## src/rtl/uart_tx_if.sv

```systemverilog
// rtl/uart_tx_if.sv - byte handshake between a requester and the UART transmit sequencer
interface uart_tx_if;
    logic [7:0] tx_data;
    logic       tx_valid;
    logic       tx_ready;

    modport master (output tx_data, output tx_valid, input tx_ready);
    modport slave  (input tx_data, input tx_valid, output tx_ready);
endinterface

```

## src/rtl/uart_tx_ctrl.sv

```systemverilog
// rtl/uart_tx_ctrl.sv - UART transmit sequencer: start, 8 data bits LSB first, optional even parity, stop
module uart_tx_ctrl #(
    parameter int CLKS_PER_BIT = 16,
    parameter bit PARITY_EN    = 1'b1,
    parameter int STOP_BITS    = 1
) (
    input  logic      clk,
    input  logic      rst,
    uart_tx_if.slave  bus,
    output logic      par_load,
    output logic      tx,
    output logic      busy,
    output logic      done
);
    localparam int STOP_LEN = STOP_BITS * CLKS_PER_BIT;
    localparam int CW       = $clog2(STOP_LEN);
    localparam logic [CW-1:0] BIT_LAST  = CW'(CLKS_PER_BIT - 1);
    localparam logic [CW-1:0] STOP_LAST = CW'(STOP_LEN - 1);

    typedef enum logic [2:0] {IDLE, START, DATA, PARITY, STOP} state_t;

    state_t        state, state_n;
    logic [CW-1:0] cnt, cnt_n;
    logic [2:0]    bit_idx, bit_n;
    logic [7:0]    shift, shift_n;
    logic          parity_bit, parity_n;
    logic          tx_n, busy_n, done_n, ready_n, par_load_n;
    logic          accept;

    always_comb begin
        state_n    = state;
        cnt_n      = cnt + 1'b1;
        bit_n      = bit_idx;
        shift_n    = shift;
        parity_n   = parity_bit;
        par_load_n = 1'b0;
        accept     = bus.tx_valid && bus.tx_ready;

        case (state)
            IDLE: begin
                cnt_n = '0;
                if (accept) begin
                    state_n    = START;
                    shift_n    = bus.tx_data;
                    parity_n   = ^bus.tx_data;
                    par_load_n = 1'b1;
                end
            end
            START: begin
                if (cnt == BIT_LAST) begin
                    state_n = DATA;
                    cnt_n   = '0;
                    bit_n   = '0;
                end
            end
            DATA: begin
                if (cnt == BIT_LAST) begin
                    cnt_n   = '0;
                    shift_n = {1'b0, shift[7:1]};
                    bit_n   = bit_idx + 1'b1;
                    if (bit_idx == 3'd7)
                        state_n = PARITY_EN ? PARITY : STOP;
                end
            end
            PARITY: begin
                if (cnt == BIT_LAST) begin
                    state_n = STOP;
                    cnt_n   = '0;
                end
            end
            STOP: begin
                if (cnt == STOP_LAST) begin
                    state_n = IDLE;
                    cnt_n   = '0;
                end
            end
            default: begin
                state_n = IDLE;
                cnt_n   = '0;
            end
        endcase

        // Outputs are decoded from the next state so the registered copies line up with it
        case (state_n)
            START:   tx_n = 1'b0;
            DATA:    tx_n = shift_n[0];
            PARITY:  tx_n = parity_n;
            default: tx_n = 1'b1;
        endcase
        busy_n  = (state_n != IDLE);
        ready_n = (state_n == IDLE);
        done_n  = (state_n == STOP) && (cnt_n == STOP_LAST);
    end

    always_ff @(posedge clk or posedge rst) begin
        if (rst) begin
            state        <= IDLE;
            cnt          <= '0;
            bit_idx      <= '0;
            shift        <= '0;
            parity_bit   <= 1'b0;
            tx           <= 1'b1;
            busy         <= 1'b0;
            done         <= 1'b0;
            bus.tx_ready <= 1'b1;
            par_load     <= 1'b0;
        end else begin
            state        <= state_n;
            cnt          <= cnt_n;
            bit_idx      <= bit_n;
            shift        <= shift_n;
            parity_bit   <= parity_n;
            tx           <= tx_n;
            busy         <= busy_n;
            done         <= done_n;
            bus.tx_ready <= ready_n;
            par_load     <= par_load_n;
        end
    end
endmodule

```

## src/flat_wrapper.sv

```systemverilog
// flat-port wrapper written by rule: the top's interface ports become plain ports
module uart_tx_ctrl_flat 
#(
    parameter int CLKS_PER_BIT = 16,
    parameter bit PARITY_EN    = 1'b1,
    parameter int STOP_BITS    = 1
)
  (clk, rst, par_load, tx, busy, done, bus_tx_data, bus_tx_valid, bus_tx_ready);
  uart_tx_if bus_i ();
  input  logic clk;
  input  logic rst;
  output logic par_load;
  output logic tx;
  output logic busy;
  output logic done;
  input wire logic [$bits(bus_i.tx_data)-1:0] bus_tx_data;
  input wire logic [$bits(bus_i.tx_valid)-1:0] bus_tx_valid;
  output wire logic [$bits(bus_i.tx_ready)-1:0] bus_tx_ready;
  assign bus_i.tx_data = bus_tx_data;
  assign bus_i.tx_valid = bus_tx_valid;
  assign bus_tx_ready = bus_i.tx_ready;
  uart_tx_ctrl #(.CLKS_PER_BIT(CLKS_PER_BIT), .PARITY_EN(PARITY_EN), .STOP_BITS(STOP_BITS)) u_core (.clk(clk), .rst(rst), .bus(bus_i), .par_load(par_load), .tx(tx), .busy(busy), .done(done));
endmodule
```

## config.mk

```make
export PLATFORM = asap7
export DESIGN_NAME = uart_tx_ctrl_flat
export DESIGN_NICKNAME = d
export VERILOG_FILES = /design/src/rtl/uart_tx_if.sv /design/src/rtl/uart_tx_ctrl.sv /design/src/flat_wrapper.sv
export SDC_FILE = /design/constraint.sdc
export NUM_CORES = 1
export LEC_CHECK = 0
export BUFFER_PORTS_ARGS = -buffer_cell BUFx2_ASAP7_75t_R
export CAP_MARGIN = 10
export CORE_MARGIN = 1.5
export CORE_UTILIZATION = 45
export CORNER = BC
export CTS_CLUSTER_SIZE = 14
export DETAILED_ROUTE_END_ITERATION = 16
export MAX_ROUTING_LAYER = M5
export PLACE_DENSITY = 0.69
export SETUP_SLACK_MARGIN = 20.0
export SLEW_MARGIN = 20
export SYNTH_ARGS = -nofsm -noshare
export SYNTH_HDL_FRONTEND = slang
export SYNTH_SLANG_ARGS = --single-unit
```

## constraint.sdc

```tcl
# times in ps, capacitances in fF
create_clock -name clk -period 440 [get_ports clk]
set_clock_uncertainty 20 [all_clocks]
set_input_delay 66 -clock clk [delete_from_list [all_inputs] [get_ports clk]]
set_output_delay 66 -clock clk [all_outputs]
set_load 2 [all_outputs]
```

# Yosys cells after proc, flatten, opt, wreduce, memory -nomap -nowiden
# Index checks and enable logic that the tools add are counted.
[op_classes] n_addsub=2 reduce_logical=11 n_mux=20 eq_ne=14
[ops] cell="3-bit 2-to-1 mux" n=8
[ops] cell="8-bit 2-to-1 mux" n=2
[ops] cell="8-bit case mux with 2 select lines" n=1
[ops] cell="3-bit case mux with 5 select lines" n=1
[ops] cell="3-bit by 2-bit == test with 1-bit output (second input constant)" n=4
[ops] cell="3-bit == test (second input constant)" n=3
[ops] cell="4-bit == test (second input constant)" n=2
[ops] cell="4-bit 2-to-1 mux" n=2
[ops] cell="8-bit XOR reduction" n=1
[ops] cell="3-bit by 1-bit == test with 1-bit output (second input constant)" n=2
[ops] cell="3-bit logical NOT" n=2
[ops] cell="2-bit by 1-bit inequality test with 1-bit output (second input constant)" n=3
[ops] cell="3-bit case mux with 2 select lines" n=1
[ops] cell="3-bit AND reduction" n=2
[ops] cell="4-bit by 1-bit adder with 4-bit output (second input constant)" n=1
[ops] cell="1-bit 2-to-1 mux" n=4
[ops] cell="2-bit nonzero test" n=2
[ops] cell="4-bit OR reduction" n=1
[ops] cell="3-bit by 1-bit adder with 3-bit output (second input constant)" n=1
[ops] cell="1-bit case mux with 3 select lines" n=1
[ops] cell="3-bit nonzero test" n=1
[ops] cell="1-bit logical AND" n=2
[word_totals] regBits=24 elab_cells=58 input_bits=11

# Longest topological paths before layout
# Gate-level depths: netlist of the first run.
[depth] ltp_word=6 mapped_depth=7

# Least setup slack after synthesis of the first run
# OpenSTA, ideal clock, no wires.
[synth_timing] path_kind="reg-to-reg" from="register u_core.cnt[1]" to="register u_core.tx" slack_ps=223.8 synth_period_minus_slack_ps=216.2 arrival_time_ps=190.5 stages_incl_launch_ff=6 t_required_ps=414.3 n_path_buf=0 path_cell_list="DFFASRHQNx1 > OR4x2 > OR4x1 > OA211x2 > AND2x2 > AO221x2"
[synth_via] elab_chain_cells=5 elab_cells_between_ends=12
[synth_rtl] item="start, declared" line="uart_tx_ctrl.sv:23" text="logic [CW-1:0] cnt, cnt_n;"
[synth_rtl] item="start signal, assigned" line="uart_tx_ctrl.sv:109" text="cnt <= cnt_n;"
[synth_rtl] item="4-bit == test *"
[synth_rtl] item="3-bit 2-to-1 mux, on equally long branches"
[synth_rtl] item="3-bit case mux with 5 select lines" line="uart_tx_ctrl.sv:39" text="case (state)"
[synth_rtl] item="3-bit by 2-bit == test with 1-bit output / 3-bit by 1-bit == test with 1-bit output (equally long branches)" line="uart_tx_ctrl.sv:84" text="case (state_n)"
[synth_rtl] item="1-bit case mux with 3 select lines *" line="uart_tx_ctrl.sv:84"
[synth_rtl] item="net u_core.tx_n" line="uart_tx_ctrl.sv:27" text="logic tx_n, busy_n, done_n, ready_n, par_load_n;"
[synth_rtl] item="end signal, assigned" line="uart_tx_ctrl.sv:113" text="tx <= tx_n;"
[synth_rtl] item="end, declared" line="uart_tx_ctrl.sv:11" text="output logic tx,"
# Mark *: on every way through the listed nets, which the timed path passes. The rest lies on a longest branch. The select of a mux whose other input is x is not followed.
# A chain may end at the register's enable or synchronous reset.

# Worst setup path in the final report of the first run
[layout_timing] from="register u_core.cnt[0]" to="register u_core.tx"
# Same word-level chain as after synthesis.

==> out/results.txt, run 1 <==
End of the worst register-to-register path - u_core.tx$_DFF_PP1_
Via density - 5.26
Nature of the critical path endpoint - register
Layout overhead on the synthesized area - 20.0%
Critical Path RT - 453 ps
Cells after Synth - 119
RSZ-0062 raised after global routing - false
I/O pins - 16
Synth warn - 1
CP max-delay cell - DFFASRHQNx1
Static leakage - 10.5 nW
Dominant cell type by area after synthesis - DFFASRHQNx1
FF+latch count, synth - 24
Hold Path Origin - bus_tx_data[7]
Final WL - 265 um
Clock Latency Late Sink - 36 ps
Commonest cells after routing, fill and taps aside - DFFASRHQNx1, TIEHIx1, INVx1
Slack of the worst reg-to-reg path - 211 ps
Die area - 87.1 um2
Crit path arrival time - 242 ps
Vias in the first global route - 1,058
CP Class - reg2reg
Final setup viols - 0
DRC Markers - 0
Post-CTS Setup Inserts - 0
Clock transition at the registers of the reported paths - 29 ps
Synth area leaders - DFFASRHQNx1, XNOR2x2, AO22x1
Type of the worst min-delay path - in2reg
Finished Core Util - 55.2%
Core Area - 39.2 um2
Vias - 1,079
Worst IR Drop VDD - 1.56 mV
Final Cycle Share - 52.0%
Area fraction of the dominant cell type after synthesis - 50.4%
Critical path fanouts, max - 7
M3 WL - 129 um
Row Count - 23
Count of cell types in the netlist - 29
First-pass GRT wire length - 454 um
Startpoint types - register
Routability congestion estimate - 0.496
Share of layout cells above drive strength 1 - 30.2%
Initial drt markers - 17
Final hold slack - 23.5 ps
Cell count of the worst reg-to-reg path - 5
DRT antenna net count - 0
Final HPWL DP - 211 um
Root Driver - BUFx2
Die H - 9.33 um
Run status - finished, final reports clean
Buffers & Inverters on Critical Path - 0
Starting Density - 46.0%
Top delay family on crit path - simple AND/OR/NAND/NOR gates
Seq/Total Area, Yosys - 50.4%
Remaining global-route overflow - 0
Total GRT Usage - 5.24%
Sink Count - 24
WL per Instance - 1.29 um
PostCTS Resize Cnt - 0
Setup TNS - 0 ps
Number of hold buffers added after CTS - 0
Pre-antenna DRT Iters - 3
Antenna diode count - 0
Final Max Tran Viols - 0
Hold-critical path depth - 2
CTS HTree Levels - 1
Worst r2r src - u_core.cnt[0]$_DFF_PP0_
DR WL M4 - 14 um
Nets - 171
Hold Crit Endpoint - u_core.shift[7]$_DFFE_PP0P_
Tmin final - 229 ps
TritonCTS Buffers - 3
Fin cells - 205
Cell area after synthesis - 18.1 um2
Die X - 9.33 um
Max stage delay on crit path - 63 ps
Slew margin rel. - 53.0%
IO buf count - 15
DRT M2 WL - 103 um
CP Cell Sequence - OR4x2 > OR4x1 > OA211x2 > AND2x2 > AO221x2
Largest net degree at the start of global routing - 25
Pwr per Cell Area - 5450 nW/um2
Fmax - 4370 MHz
TritonCTS clock tree - built
DP Cell Count - 201
Synthesized area per cell - 0.152 um2
Max Cap Viol - 0
Worst slew pin tran - 150 ps
Max Buffers Root-to-Sink - 2
Final Hold Fails - 0
-- cell type report --
cell class                 count  area, um2
timing repair buffer          15       1.09
sequential                    24       9.10
inverter                      25       1.14
fill                         214       17.6
clock buffer                   4      0.394
tie                           24       1.05
tap                           46       1.34
multi-input combinational     67       7.54
-- flip-flops by register name (all words and copies together), names as in the netlist, 3 cells and up --
| signal | cells |
|---|---|
| u_core.shift | 8 |
| u_core.cnt | 4 |
| u_core.bit_idx | 3 |
| u_core.state | 3 |
-- report_power, final --
part	leakage [nW]	internal, mW	switching [mW]
Sequential	2.63	0.0562	0.000738
Clock	0.283	0.0196	0.0239
Combinational	7.57	0.00971	0.00790
-- metal layers --
metal	up-vias	track usage, %	part of all wire [%]
M7	-	-	0
M6	0	-	0
M5	0	2.32	6.4
M4	14	1.30	5.3
M3	36	7.63	49
M2	587	8.51	39
M1	442	-	-
-- through the flow --
step	total power, mW	worst slack (ps)	cell area [um2]
after floorplan	0.0728	224	19.1
after global placement	0.0763	215	21.3
after detailed placement	0.0764	214	21.3
after CTS	0.120	211	21.7
after global routing	0.123	207	21.7
final	0.118	211	21.7
-- logic make-up (layout without fill, tap and decap cells) --
| group | after synthesis | in the layout | share of synthesized area [%] |
|---|---|---|---|
| and+or+nand+nor | 31 | 31 | 16.6 |
| DFF | 24 | 24 | 50.4 |
| AOI/OAI and AO/OA | 25 | 25 | 15.4 |
| xor gates and xnor gates | 11 | 11 | 9.77 |
| other | 1 | 24 | 0.242 |
| buffers and inverters | 27 | 44 | 7.59 |
-- how the worst max path moves through the flow --
| stage | from | endpoint | slack (ps) | depth (start not counted) |
|---|---|---|---|---|
| after floorplan | u_core.cnt[1]$_DFF_PP0_ | u_core.tx$_DFF_PP1_ | 224 | 5 |
| after global placement | bus_tx_valid | u_core.tx$_DFF_PP1_ | 215 | 6 |
| after detailed placement | bus_tx_valid | u_core.tx$_DFF_PP1_ | 214 | 6 |
| after CTS | u_core.cnt[0]$_DFF_PP0_ | u_core.tx$_DFF_PP1_ | 211 | 5 |
| after global routing | u_core.cnt[0]$_DFF_PP0_ | u_core.tx$_DFF_PP1_ | 207 | 5 |
| final | u_core.cnt[0]$_DFF_PP0_ | u_core.tx$_DFF_PP1_ | 211 | 5 |
-- Yosys cell counts (all sizes together) --
master,number
NAND2,6
OR3,4
AO221,1
OA21,3
AO22,8
AND4,1
XOR2,4
BUF,2
OR4,3
OR5,1
NOR2,3
XNOR2,7
AND3,6
AND2,4
TIEHI,1
DFFASRHQN,24
INV,25
OA211,1
NOR3,1
OR2,2
OAI21,3
AO21,9
(Power assumes the default switching activity.)
==> inputs of run 2 (changes only) <==
--- a/config.mk
+++ b/config.mk
@@ -13,7 +13,7 @@
 export CTS_CLUSTER_SIZE = 14
 export DETAILED_ROUTE_END_ITERATION = 16
 export MAX_ROUTING_LAYER = M5
-export PLACE_DENSITY = 0.69
+export PLACE_DENSITY = 0.71
 export SETUP_SLACK_MARGIN = 20.0
 export SLEW_MARGIN = 20
 export SYNTH_ARGS = -nofsm -noshare
==> constraint.sdc (replaced) <==
# times in ps, capacitances in fF
create_clock -name clk -period 208 [get_ports clk]
set_clock_uncertainty 20 [all_clocks]
set_input_delay 31.2 -clock clk [delete_from_list [all_inputs] [get_ports clk]]
set_output_delay 31.2 -clock clk [all_outputs]
set_load 2 [all_outputs]
==> run 2 against run 1 <==
Against the previous run:
- count of clock-buffer cells in the layout is the same
- first-iteration DRC count grew 12%
- core utilization grew 6.4 points
- critical path type unchanged
- highest routed layer unchanged
==> out/results.txt, run 2 (synthesized netlist as in run 1, its figures left out) <==
Run status - finished, final reports clean
RSZ-0062 raised after global routing - true
TritonCTS Buffers - 3 (unchanged)
Final setup viols - 0 (unchanged)
Power, Total - 0.256 mW (+120%)
Clock Latency Late Sink - 35 ps (about the same)
Total GRT Usage - 6.07% (+0.83 points)
Final HPWL DP - 234 um (+11%)
Type of the worst min-delay path - in2reg
Cell count of the worst reg-to-reg path - 5 (unchanged)
Via density - 5.30 (+0.68%)
Max reg flops - 8 (unchanged)
Worst slew pin tran - 63.6 ps (-86.7 ps)
Hold Crit Endpoint - u_core.shift[5]$_DFFE_PP0P_
Commonest cells after routing, fill and taps aside - BUFx2, DFFASRHQNx1, TIEHIx1
Share of layout cells above drive strength 1 - 43.1% (+13 points)
Max Cap Viol - 0 (unchanged)
TritonCTS clock tree - built
Pre-antenna DRT Iters - 4 (+1)
Static leakage - 13.6 nW (+29%)
Final Max Tran Viols - 0 (unchanged)
Pwr per Cell Area - 10,600 nW/um2 (+94%)
Largest registers - u_core.shift: 8 flops, u_core.cnt: 4 flops
Max Buffers Root-to-Sink - 2 (unchanged)
Most common cell after layout, fill and taps aside - BUFx2
Critical Path RT - 224 ps (-230 ps)
End of the worst register-to-register path - u_core.tx$_DFF_PP1_
Fmax - 4950 MHz (+13%)
I/O pins - 16 (unchanged)
DR WL M4 - 24 um (+71%)
Largest Register - u_core.shift
Die area - 87.1 um2 (unchanged)
Remaining global-route overflow - 0 (unchanged)
Critical path fanouts, max - 5 (-2)
Crit path arrival time - 218 ps (-25 ps)
Tmin final - 202 ps (-26.8 ps)
Fillers - 203 (-5.1%)
Die H - 9.33 um (unchanged)
Hold-critical path depth - 3 (+1)
M3 WL - 148 um (+15%)
Nets - 200 (+17%)
Root Driver - BUFx2
WL per Instance - 1.29 um (+0.17%)
Sink Count - 24 (unchanged)
DP Cell Count - 214 (+6.5%)
Clock transition at the registers of the reported paths - 29 ps (about the same)
Startpoint types - register
Starting Density - 46.0% (unchanged)
DRT M2 WL - 110 um (+6.8%)
Largest net degree at the start of global routing - 14 (-44%)
Layout overhead on the synthesized area - 33.8%
CTS HTree Levels - 1 (unchanged)
First-pass GRT wire length - 539 um (+19%)
DRC Markers - 0 (unchanged)
Setup TNS - 0 ps (unchanged)
Vias - 1,240 (+15%)
Hold Path Origin - bus_tx_data[5]
Die X - 9.33 um (unchanged)
Routability congestion estimate - 0.500 (+0.85%)
Final Cycle Share - 97.2% (+45 points)
IO buf count - 15 (unchanged)
Initial drt markers - 19 (+2)
Row Count - 23 (unchanged)
CP Class - reg2reg
Slack of the worst reg-to-reg path - 6 ps (-205 ps)
Antenna diode count - 0 (unchanged)
DRT antenna net count - 0 (unchanged)
Final Hold Fails - 0 (unchanged)
Fin cells - 234 (+14%)
Vias in the first global route - 1,254 (+19%)
Nature of the critical path endpoint - register
Core Area - 39.2 um2 (unchanged)
Worst r2r src - u_core.cnt[0]$_DFF_PP0_
Slew margin rel. - 80.1% (+27 points)
Final WL - 303 um (+14%)
Worst IR Drop VDD - 4.87 mV (+210%)
-- run 2: metal layers --
metal	GRT usage (%)	share of wire [%]	vias up
M1	-	-	500
M2	9.84	36	673
M3	9.50	49	53
M4	1.02	7.9	14
M5	2.32	6.3	0
M6	-	0	0
M7	-	0	-
-- run 2: how the worst max path moves through the flow --
| stage | startpoint | slack, ps | cells past startpoint | endpoint |
|---|---|---|---|---|
| after global placement | u_core.state[0]$_DFF_PP0_ | 5 | 5 | u_core.tx$_DFF_PP1_ |
| after floorplan | u_core.cnt[1]$_DFF_PP0_ | -8 | 5 | u_core.tx$_DFF_PP1_ |
| after CTS | u_core.cnt[2]$_DFF_PP0_ | 5 | 5 | u_core.tx$_DFF_PP1_ |
| after detailed placement | u_core.cnt[1]$_DFF_PP0_ | 3 | 5 | u_core.tx$_DFF_PP1_ |
| after global routing | u_core.cnt[0]$_DFF_PP0_ | 1 | 5 | u_core.tx$_DFF_PP1_ |
| final | u_core.cnt[0]$_DFF_PP0_ | 6 | 5 | u_core.tx$_DFF_PP1_ |
-- run 2: metrics by stage --
stage | cell area, um2 | worst slack, ps | hold slack [ps] | util, %
floorplan | 19.1 | -7.95 | 14.9 | -
global placement | 22.4 | 4.59 | 24.6 | 57.1
detailed placement | 22.4 | 2.50 | 25.5 | 57.1
CTS | 24.2 | 4.82 | 0.234 | 61.6
global route | 24.2 | 1.28 | 0.825 | 61.6
finish | 24.2 | 5.86 | 0.980 | 61.6
-- run 2: report_power, final --
group / leakage (nW) / total, mW / internal (mW) / switching (mW)
sequential: 2.63 / 0.120 / 0.119 / 0.00156
clock: 0.283 / 0.0927 / 0.0414 / 0.0513
combinational: 10.6 / 0.0424 / 0.0243 / 0.0181
total: 13.6 / 0.256 / 0.185 / 0.0710
-- run 2: area by class of cell --
| class | instances | area [um2] | share of cell area, % |
|---|---|---|---|
| Clock buffer | 4 | 0.394 | 1.63 |
| Inverter | 25 | 1.15 | 4.77 |
| Multi-Input combinational cell | 67 | 7.63 | 31.6 |
| Sequential cell | 24 | 9.10 | 37.7 |
| Tap cell | 46 | 1.34 | 5.55 |
| Tie cell | 24 | 1.05 | 4.35 |
| Timing Repair Buffer | 44 | 3.50 | 14.5 |
-- run 2: repair_timing --
item	in CTS	in global routing
hold buffers	9	0
endpoints found under the hold margin	13	0
endpoints found under the setup margin	10	13
setup buffers	6	0
pin swaps	6	2
cloned	1	0
gates resized for setup	5	0
-- run 2: worst max-delay path, stage by stage, from the launching register on --
cell and delay [ps]:
DFFASRHQNx1 47, OR4x2 36, OR4x1 26, OA211x2 31, AND2x2 17, AO221x2 24
==> inputs of run 3 (changes only) <==
--- a/config.mk
+++ b/config.mk
@@ -5,6 +5,7 @@
 export SDC_FILE = /design/constraint.sdc
 export NUM_CORES = 1
 export LEC_CHECK = 0
+export ABC_AREA = 1
 export BUFFER_PORTS_ARGS = -buffer_cell BUFx2_ASAP7_75t_R
 export CAP_MARGIN = 10
 export CORE_MARGIN = 1.5
@@ -15,6 +16,7 @@
 export MAX_ROUTING_LAYER = M5
 export PLACE_DENSITY = 0.71
 export SETUP_SLACK_MARGIN = 20.0
+export SKIP_CTS_REPAIR_TIMING = 1
 export SLEW_MARGIN = 20
 export SYNTH_ARGS = -nofsm -noshare
 export SYNTH_HDL_FRONTEND = slang
==> run 3 against run 2 <==
Against the previous run:
- the flow now finishes with violations (negative hold slack)
- area after synthesis up 7.8%
- non-clock buffer count decreased by 2
- first-iteration DRC count rose by 37%
- sequential power fell by 12%
- worst hold slack worse by 1.1 ps
- combinational power is 9.0% lower
- critical path type unchanged
- largest cell class unchanged
- largest power group unchanged
- highest routed layer unchanged
==> out/results.txt, run 3 <==
Largest net degree at the start of global routing - 14 (unchanged)
Max stage delay on crit path - 57 ps (+10 ps)
Static leakage - 14.3 nW (+5.4%)
Die area - 91.7 um2 (+5.3%)
Power, Total - 0.237 mW (-7.4%)
Layout overhead on the synthesized area - 32.5%
Nets - 213 (+6.5%)
Seq/Total Area, Yosys - 46.7% (-3.7 points)
Antenna diode count - 0 (unchanged)
WL per Instance - 1.36 um (+5.4%)
Worst slew pin tran - 87.9 ps (+24.3 ps)
Max reg flops - 8 (unchanged)
Final hold slack - -0.0796 ps (-1.06 ps)
Synth area leaders - DFFASRHQNx1, NOR2x1, NAND2x1
Count of cell types in the netlist - 27 (-6.9%)
RSZ-0062 raised after global routing - true
Async SR Flop Fraction - 100% (unchanged)
Routability congestion estimate - 0.533 (+6.5%)
Vias in the first global route - 1,305 (+4.1%)
Cell count of the worst reg-to-reg path - 8 (+3)
Synthesized area per cell - 0.147 um2 (-2.8%)
Cell area after synthesis - 19.5 um2 (+7.8%)
Type of the worst min-delay path - in2async
Tmin final - 202 ps (+0.351 ps)
Slew margin rel. - 72.5% (-7.6 points)
Root Driver - BUFx2
End of the worst register-to-register path - u_core.bus.tx_ready$_DFF_PP1_
Die X - 9.58 um (+2.6%)
Worst r2r src - u_core.state[2]$_DFF_PP0_
Pwr per Cell Area - 9180 nW/um2 (-13%)
DRT M2 WL - 130 um (+18%)
Largest Register - u_core.shift
Die H - 9.58 um (+2.6%)
Pre-antenna DRT Iters - 4 (unchanged)
Row Count - 23 (unchanged)
Most common flop cell mapped by yosys - DFFASRHQNx1
Crit path arrival time - 209 ps (-8 ps)
Commonest cells after routing, fill and taps aside - BUFx2, DFFASRHQNx1, TIEHIx1
Max Buffers Root-to-Sink - 2 (unchanged)
Cells after Synth - 132 (+11%)
Sink Count - 24 (unchanged)
Nature of the critical path endpoint - register
CP Class - reg2reg
Final WL - 337 um (+11%)
Register area - 9.10 um2 (unchanged)
First-pass GRT wire length - 551 um (+2.2%)
IO buf count - 15 (unchanged)
Startpoint types - register
Critical path fanouts, max - 3 (-2)
Final Cycle Share - 97.4% (+0.17 points)
Run status - finished with violations
Total GRT Usage - 6.15% (+0.082 points)
Dominant cell type by area after synthesis - DFFASRHQNx1
Clock Latency Late Sink - 36 ps (about the same)
CP max-delay cell - DFFASRHQNx1
Critical Path RT - 215 ps (-9 ps)
Failing checks - negative hold slack
Most common cell after layout, fill and taps aside - BUFx2
DR WL M4 - 21 um (-13%)
Core Area - 40.6 um2 (+3.4%)
Max Cap Viol - 0 (unchanged)
Largest registers - u_core.shift: 8 flops, u_core.cnt: 4 flops
Fmax - 4940 MHz (-0.17%)
Final Hold Fails - 1 (+1)
CP Cell Sequence - INVx2 > NOR2x1 > NAND2x1 > OAI21x1 > AOI21x1 > INVx2 > OR3x2 > INVx4
Starting Density - 48.0% (+2.0 points)
FF+latch count, synth - 24 (unchanged)
DRC Markers - 0 (unchanged)
CTS HTree Levels - 1 (unchanged)
Worst IR Drop VDD - 3.77 mV (-23%)
Clock transition at the registers of the reported paths - 30 ps (about the same)
Synth warn - 1 (unchanged)
Share of layout cells above drive strength 1 - 40.3% (-2.8 points)
Area occupied by multi-input gates - 9.10 um2 (+19%)
Via density - 5.34 (+0.85%)
TritonCTS clock tree - built
I/O pins - 16 (unchanged)
Cell mode on critical path - INVx2
Final setup viols - 0 (unchanged)
DRT antenna net count - 0 (unchanged)
M3 WL - 172 um (+16%)
Final Max Tran Viols - 0 (unchanged)
Setup TNS - 0 ps (unchanged)
Top-count cell post-synth - DFFASRHQNx1
TritonCTS Buffers - 3 (unchanged)
Slack of the worst reg-to-reg path - 6 ps (about the same)
Initial drt markers - 26 (+7)
Synth cell count leaders - DFFASRHQNx1, INVx1, NOR2x1, NAND2x1, XOR2x2
Remaining global-route overflow - 0 (unchanged)
Vias - 1,320 (+6.5%)
Fillers - 216 (+6.4%)
Final HPWL DP - 268 um (+15%)
Area fraction of the dominant cell type after synthesis - 46.7% (-3.7 points)
## run 3: area by class of cell
cell class / instances / area share [%]
sequential: 24 / 35.3
inverter: 28 / 5.65
tie: 24 / 4.07
tap: 46 / 5.20
multi-input combinational: 79 / 35.3
clock buffer: 4 / 1.53
timing repair buffer: 42 / 13.0
## run 3: worst max-delay path by stage
| stage | cells after the start | to | slack [ps] | from |
|---|---|---|---|---|
| 4_1_cts | 9 | u_core.tx$_DFF_PP1_ | 4 | u_core.cnt[1]$_DFF_PP0_ |
| 5_1_grt | 9 | u_core.tx$_DFF_PP1_ | 0.7 | u_core.state[2]$_DFF_PP0_ |
| 3_3_place_gp | 9 | u_core.bus.tx_ready$_DFF_PP1_ | 8 | u_core.cnt[1]$_DFF_PP0_ |
| 2_1_floorplan | 9 | u_core.bus.tx_ready$_DFF_PP1_ | -11 | u_core.cnt[0]$_DFF_PP0_ |
| 6_report | 8 | u_core.bus.tx_ready$_DFF_PP1_ | 6 | u_core.state[2]$_DFF_PP0_ |
| 3_5_place_dp | 9 | u_core.bus.tx_ready$_DFF_PP1_ | 6 | u_core.cnt[1]$_DFF_PP0_ |
## run 3: power by group
group          leakage (nW)  switching [mW]  internal (mW)
Clock                 0.283          0.0517         0.0414
Sequential             2.55               0          0.105
Combinational          11.4          0.0183         0.0203
Total                  14.3          0.0700          0.167
## run 3: layer usage
layer | up-vias | track usage (%) | part of all wire (%)
M2 | 733 | 10.0 | 39
M1 | 528 | - | -
M3 | 49 | 9.79 | 51
M4 | 10 | 1.50 | 6.2
M6 | 0 | - | 0
M5 | 0 | 1.64 | 3.6
M7 | - | - | 0
## run 3: worst max-delay path: cells and delay by family (launching register included)
| kind | cells | cell delay (ps) |
|---|---|---|
| and+or+nand+nor | 3 | 61 |
| DFF | 1 | 57 |
| buffers and inverters | 3 | 27 |
| AOI/OAI and AO/OA | 2 | 26 |
## run 3: kinds of logic (layout without fill, tap and decap cells)
logic type | count (synthesis) | count (layout) | synth area share (%)
and+or+nand+nor | 53 | 53 | 27.5
buffers and inverters | 28 | 74 | 7.27
DFF | 24 | 24 | 46.7
AOI/OAI and AO/OA | 17 | 17 | 10.9
xor gates and xnor gates | 9 | 9 | 7.42
other | 1 | 24 | 0.225
## run 3: per-stage QoR
stage | cells | util [%] | worst slack, ps | instance area, um2
3_3_place_gp | 225 | 58.7 | 8.21 | 23.8
3_5_place_dp | 225 | 58.7 | 6.28 | 23.8
2_1_floorplan | 155 | - | -10.9 | 20.5
5_1_grt | 247 | 63.6 | 0.677 | 25.8
6_report | 247 | 63.6 | 5.51 | 25.8
4_1_cts | 229 | 59.7 | 3.89 | 24.2
